<file path="config.mk">
export PLATFORM = asap7
export DESIGN_NAME = real_capture_buffer
export DESIGN_NICKNAME = d
export VERILOG_FILES = /design/src/rtl/real_capture_pkg.sv /design/src/rtl/real_capture_mem.sv /design/src/rtl/real_capture_buffer.sv
export SDC_FILE = /design/constraint.sdc
export NUM_CORES = 1
export LEC_CHECK = 0
export BUFFER_PORTS_ARGS = -buffer_cell BUFx2_ASAP7_75t_R
export CORE_UTILIZATION = 53
export CORNER = WC
export CTS_CLUSTER_SIZE = 40
export DETAILED_ROUTE_END_ITERATION = 8
export GPL_ROUTABILITY_DRIVEN = 0
export PLACE_DENSITY_LB_ADDON = 0.08
export SLEW_MARGIN = 0
export SYNTH_ARGS = -nofsm -noshare
export SYNTH_HDL_FRONTEND = slang
export SYNTH_SLANG_ARGS = --single-unit
</file>
<file path="constraint.sdc">
# times in ps, capacitances in fF
create_clock -name clk -period 349 [get_ports clk]
set_input_delay 69.8 -clock clk [delete_from_list [all_inputs] [get_ports clk]]
set_output_delay 69.8 -clock clk [all_outputs]
set_load 2 [all_outputs]
</file>
<file path="src/rtl/real_capture_pkg.sv">
// real_capture_pkg: state encoding shared by the real capture buffer
package real_capture_pkg;
  typedef enum logic [1:0] {IDLE = 2'd0, ARMED = 2'd1, CAPTURE = 2'd2, DONE = 2'd3} state_t;
endpackage

</file>
<file path="src/rtl/real_capture_mem.sv">
// real_capture_mem: simple dual-port sample RAM with registered read (read-before-write, read register reset)
module real_capture_mem #(
  parameter int DEPTH_LOG2 = 2,
  parameter int WIDTH = 25
) (
  input  logic                  clk,
  input  logic                  rst,
  input  logic                  i_we,
  input  logic [DEPTH_LOG2-1:0] i_waddr,
  input  logic [WIDTH-1:0]      i_wdata,
  input  logic [DEPTH_LOG2-1:0] i_raddr,
  output logic [WIDTH-1:0]      o_rdata
);
  logic [WIDTH-1:0] r_mem [2**DEPTH_LOG2];
  always_ff @(posedge clk) begin
    if (i_we) r_mem[i_waddr] <= i_wdata;
  end
  always_ff @(posedge clk) begin
    o_rdata <= rst ? '0 : r_mem[i_raddr];
  end
endmodule

</file>
<file path="src/rtl/real_capture_buffer.sv">
// real_capture_buffer: armed/triggered capture of DEPTH real samples; REAL_CAPTURE_OVF_EN adds sticky ovf output
module real_capture_buffer
  import real_capture_pkg::*;
#(
  parameter int DEPTH_LOG2 = 2,
  parameter int WIDTH = 25,
  parameter int EXPONENT = -16
) (
  input  logic                  clk,
  input  logic                  rst,
  input  logic [WIDTH-1:0]      in_data,
  input  logic                  in_valid,
  input  logic                  arm,
  input  logic                  trig,
  input  logic [DEPTH_LOG2-1:0] rd_addr,
  output logic [WIDTH-1:0]      rd_data,
  output logic                  done,
  output logic [DEPTH_LOG2:0]   wr_count
`ifdef REAL_CAPTURE_OVF_EN
  ,
  output logic                  ovf
`endif
);
  localparam int CW = DEPTH_LOG2 + 1;
  state_t r_state, w_next;
  logic [CW-1:0] r_cnt, w_next_cnt, w_cnt_inc;
  logic w_we, w_rearm;
  always_comb begin
    w_cnt_inc = r_cnt + CW'(1);
    w_rearm = arm && (r_state == IDLE || r_state == DONE);
    w_we = !rst && in_valid && ((r_state == ARMED && trig) || r_state == CAPTURE);
    w_next = w_rearm ? ARMED : w_we ? (w_cnt_inc == CW'(2**DEPTH_LOG2) ? DONE : CAPTURE) : r_state;
    w_next_cnt = w_rearm ? '0 : w_we ? w_cnt_inc : r_cnt;
  end
  always_ff @(posedge clk) begin
    if (rst) begin
      r_state <= IDLE;
      r_cnt <= '0;
    end else begin
      r_state <= w_next;
      r_cnt <= w_next_cnt;
    end
  end
  assign done = r_state == DONE;
  assign wr_count = r_cnt;
`ifdef REAL_CAPTURE_OVF_EN
  logic r_ovf;
  always_ff @(posedge clk) begin
    r_ovf <= (rst || arm) ? 1'b0 : (r_state == DONE && in_valid) ? 1'b1 : r_ovf;
  end
  assign ovf = r_ovf;
`endif
  real_capture_mem #(.DEPTH_LOG2(DEPTH_LOG2), .WIDTH(WIDTH)) u_mem (
    .clk(clk),
    .rst(rst),
    .i_we(w_we),
    .i_waddr(r_cnt[DEPTH_LOG2-1:0]),
    .i_wdata(in_data),
    .i_raddr(rd_addr),
    .o_rdata(rd_data)
  );
endmodule

</file>
=== Yosys cells after proc, flatten, opt, wreduce, memory -nomap -nowiden ===
Memories as Yosys holds them, arrays and structs flattened. A register that Yosys moved wholly into a read port is not among the register bits.
Cells that the tools add are included.

* Logic and storage cells: 24
* Latch bits: 0
* Flip-flop bits (word level): 5
* Output and inout port bits: 29
* Bits of input ports: 32
* Memories kept: 1
* ROM bits: 0
* Bits in writable memories: 100

{| class="wikitable"
|+ Memories
! name !! depth !! width !! read ports !! clocked after Yosys merged registers in !! wr ports !! RTL line !! RTL
|-
| u_mem.r_mem || 4 || 25 || 1 || 1 || 1 || real_capture_mem.sv:14 || <nowiki>logic [WIDTH-1:0] r_mem [2**DEPTH_LOG2];</nowiki>
|}

* $mul: 0
* Reductions and logical operators: 10
* Shift-type cells: 0
* Bitwise logic cells: 0
* Equality and inequality tests: 4
* Mux-type cells: 5
* Divide/modulo/power cells: 0
* Magnitude comparators: 0
* $add $sub $neg: 1

{| class="wikitable"
|+ Operators by type and width
! cell !! number
|-
| 1-bit two-way mux || 5
|-
| 2-bit == test, second input constant || 2
|-
| 1-bit logical AND || 4
|-
| 3-bit by 1-bit adder with 3-bit output, second input constant || 1
|-
| 3-bit == test, second input constant || 1
|-
| 2-bit by 1-bit == test with 1-bit output, second input constant || 1
|-
| 2-bit zero test || 1
|-
| 1-bit logical OR || 2
|-
| 2-bit nonzero test || 1
|-
| 2-bit OR reduction || 1
|-
| 1-bit zero test || 1
|}

=== Logic depth before layout (Yosys ltp) ===
* Depth after elaboration: 6
* Gate-level depth with buffers: 8
* Gate-level depth less buffers: 5

=== Hierarchy ===
From an unflattened synthesis, not the netlist that was laid out.

* Cell total of the unflattened synthesis: 643
* Area total of the unflattened synthesis: 81.488 µm²

{| class="wikitable"
|+ Modules (own cells, without submodules)
! module !! area an instance (µm²) !! times used !! cells each !! seq. area each (µm²)
|-
| real_capture_mem || 77.405 || 1 || 607 || 36.450
|-
| real_capture_buffer || 4.082 || 1 || 36 || 1.458
|}

=== Worst setup path before layout ===
OpenSTA, ideal clock, no wires.

* Kind: reg2reg
* Start: reg r_state[1]
* End: mem u_mem.r_mem[3][10]
* Data required time: 320.8 ps
* Data arrival time: 345.8 ps
* Clock period less this slack: 374.0 ps
* Cell stages (with the launch flop): 8
* Buffers on the path: 2
* Path slack: -25.0 ps
* Setup time: 28.2 ps
* Cell sequence: DFFHQNx1 > INVx2 > OR3x1 > AO21x1 > BUFx6f > BUFx12f > NAND2x1 > OA21x2

* Longest elaborated chain between the ends: 6
* Elaborated cells between the ends (all ways): 7
* Classes of those cells: 2 x eq/ne; 2 x mux; 3 x reduce/logical

{| class="wikitable"
|+ Ends and longest elaborated chain
! what !! RTL line !! RTL
|-
| start: declaration || real_capture_buffer.sv:25 || <nowiki>state_t r_state, w_next;</nowiki>
|-
| start signal: assignment || real_capture_buffer.sv:40 || <nowiki>r_state <= w_next;</nowiki>
|-
| 2-bit by 1-bit == test with 1-bit output || real_capture_buffer.sv:31 || <nowiki>w_we = !rst && in_valid && ((r_state == ARMED && trig) || r_state == CAPTURE);</nowiki>
|-
| 1-bit logical AND || real_capture_buffer.sv:31 ||
|-
| 1-bit logical OR * || real_capture_buffer.sv:31 ||
|-
| 1-bit logical AND * || real_capture_buffer.sv:31 ||
|-
| 1-bit two-way mux * || real_capture_mem.sv:16 || <nowiki>if (i_we) r_mem[i_waddr] <= i_wdata;</nowiki>
|-
| 1-bit two-way mux (not written as such) * || real_capture_mem.sv:16 ||
|-
| end: declaration || real_capture_mem.sv:14 ||
|}

Mark *: on every way between the ends. The rest lies on a longest branch, timed or not.

=== Final worst setup path ===
* Start: reg r_cnt[0], in the netlist wr_count[0]
* End: mem u_mem.r_mem[3][13]

{| class="wikitable"
|+ RTL lines
! what !! RTL line !! RTL
|-
| start: declaration || real_capture_buffer.sv:26 || <nowiki>logic [CW-1:0] r_cnt, w_next_cnt, w_cnt_inc;</nowiki>
|-
| start signal: assignment || real_capture_buffer.sv:41 || <nowiki>r_cnt <= w_next_cnt;</nowiki>
|}

Straight into the memory's write port.

==> results.json <==
{
  "outcome": "finished with violations",
  "violations": "negative setup slack",
  "power.leakage_nw": 1250,
  "worst_slack_ps": -27.2,
  "syn-num-nets": 641,
  "drtAntennaViolNets": 0,
  "clk-insertion-delay-late_ps": 121,
  "clk_pin_slew_ps": 21,
  "ys_ff_latch": 130,
  "min-delay-path-class": "input pin to flop",
  "dieWidth_um": 14.4,
  "synthesis.area_sq_um": 81.6,
  "initialDrtViolationCount": 146,
  "grt_pass1_wl_um": 2160,
  "cp_cell_sequence": "BUFx3 > OR4x1 > AO21x2 > BUFx6f > NAND2x1 > OA21x2",
  "synth.largest_area_cell": "DFFHQNx1",
  "cts_tree": "done",
  "grt_max_degree": 26,
  "routedWlPerCell_um": 1.65,
  "placementRows": 45,
  "die_h_um": 14.4,
  "relSlewSlack": 0.636,
  "dp_hpwl_um": 888,
  "cp.arrival_ps": 475,
  "grt.total_usage": 0.0800,
  "wl_um": 1350,
  "vias": 5226,
  "path_class": "flop to flop",
  "yosys-top-cells-area": "DFFHQNx1 (46%), NAND2x1 (16%), OA21x2 (16%), OA211x2 (7.1%), INVx1 (4.4%)",
  "synth_cells": 609,
  "seq_area_frac_synth": 0.464,
  "io-pin-count": 61,
  "wl_m2_um": 580,
  "yosysMostFrequentCell": "NAND2x1",
  "powerDensity_nw_per_um2": 9620,
  "worst-path-max-fanout": 17,
  "end_kind": "flop",
  "finalCritPeriodShare": 1.08,
  "holdWs_ps": 7.08,
  "wl_m4_um": 97,
  "h-tree-depth": 4,
  "n_antenna_cell": 0,
  "area_delta_synth_final_pct": 20.3,
  "coreArea_sq_um": 150,
  "rsz0062_at_grt": "true",
  "final_layout_size_suffix_gt1_frac": 0.526,
  "wl_m3_um": 627,
  "r2r_setup_slack_ps": -27,
  "viasPerCell": 6.39,
  "hold_violations": 0,
  "initial_core_util": 0.543,
  "maxClockFrequency_mhz": 2660,
  "worst_pin_slew_ps": 116,
  "synthDistinctLibCells": 24,
  "cp-start-kind": "flop",
  "drv_slew": 0,
  "clk_path_buf_depth": 2,
  "placed_cells": 752,
  "final_cells": 818,
  "period_minus_slack_ps": 376,
  "yosys.area.top_type_share": 0.464,
  "synth_warnings": 1,
  "numPortBuffers": 60,
  "required_ps": 448,
  "synth_area_per_cell_sq_um": 0.134,
  "setup_violations": 104,
  "maxCapViolations": 0,
  "synthTopCellsByCount": "NAND2x1 (152), DFFHQNx1 (130), OA21x2 (126), INVx1 (82), OA211x2 (50)",
  "drtPass1Iterations": 2,
  "drc": 0,
  "synthFlopType": "DFFHQNx1",
  "cts_buffers": 17,
  "layout.nets": 749,
  "peakVddDrop_mv": 3.12,
  "die_area_sq_um": 208,
  "crit_path_max_incr_delay_ps": 93,
  "cts_root_buf": "BUFx4",
  "finalClockSkew_ps": 7.68,
  "clkSinkCount": 130,
  "crit_slowest_cell": "DFFHQNx1",
  "overflow": 0,
  "grt_pass1_vias": 4759,
  "synth-async-reset-ratio": 0
}
routing by layer:
layer,global-route usage,up-vias,part of all wire
M7,0,-,0
M6,0,0,0
M5,0.0294,0,0.030
M4,0.0284,42,0.072
M3,0.151,220,0.47
M2,0.183,2791,0.43
M1,-,2173,-
flip-flops by register name, indices dropped and copies added (netlist names):
name,flops
wr_count,3
r_state,2
u_mem.o_rdata,25
u_mem.r_mem,100
final timing paths:
path | cells past startpoint | start | to
worst max-delay path | 6 | wr_count[0] | u_mem.r_mem[3][13]
worst min-delay path | 3 | rst | r_state[0]
worst max register to register | 6 | wr_count[0] | u_mem.r_mem[3][13]
worst min register to register | 2 | wr_count[2] | r_state[0]
cell type report:
type,count,area [sq um]
clock buffer,30,5.42
tap,90,2.62
timing repair buffer,132,12.1
fill,806,52.0
sequential,130,37.9
inverter,85,3.81
multi-input combinational,351,36.4
cells by family (layout without fill, tap and decap cells):
group	after synthesis	in the layout	share of synthesized area
AOI/OAI and AO/OA	187	187	0.243
and+or+nand+nor	162	162	0.174
buffers and inverters	128	247	0.114
xor gates and xnor gates	2	2	0.00411
DFF	130	130	0.464
worst max-delay path, delay by kind of cell, from the launching register on:
family | cells | cell delay (ps)
flip-flops | 1 | 93
buffers and inverters | 2 | 89
AO/OA/AOI/OAI | 2 | 87
AND/OR/NAND/NOR | 2 | 77
cells in the final DEF (no fill, tap or decap), drive strengths merged:
| master | count |
|---|---|
| OR3 | 1 |
| NAND2 | 152 |
| OAI21 | 2 |
| OAI22 | 1 |
| XNOR2 | 2 |
| DFFHQN | 130 |
| NOR2 | 1 |
| AOI21 | 3 |
| AND4 | 1 |
| OA211 | 50 |
| OR4 | 4 |
| AND2 | 1 |
| OA21 | 126 |
| AO21 | 5 |
| INV | 85 |
| BUF | 162 |
| AND3 | 2 |
power breakdown:
| group | switching (mW) | internal (mW) | leakage (nW) |
|---|---|---|---|
| Combinational | 0.0516 | 0.0900 | 720 |
| Clock | 0.127 | 0.244 | 109 |
| Sequential | 0.0293 | 0.402 | 420 |
metrics by stage:
stage,instance area [sq um],TNS [ps],utilization,power [mW],setup WS (ps)
global placement,88.8,-604,0.591,0.577,-12.8
CTS,97.6,-1501,0.650,0.950,-21.8
floorplan,83.5,-2291,-,0.554,-24.6
global route,98.3,-2610,0.654,0.971,-31.2
detailed placement,88.8,-888,0.591,0.579,-16.7
finish,98.3,-1977,0.654,0.946,-27.2
repair_timing:
| item | CTS | global route |
|---|---|---|
| setup endpoints to repair | 90 | 105 |
| resized for setup | 24 | 8 |
| hold buffers | 26 | 0 |
| endpoints found under the hold margin | 102 | 0 |
| setup buffers | 6 | 2 |
| gates cloned | 0 | 2 |
| pin swaps | 1 | 2 |
(Power assumes the default switching activity.)
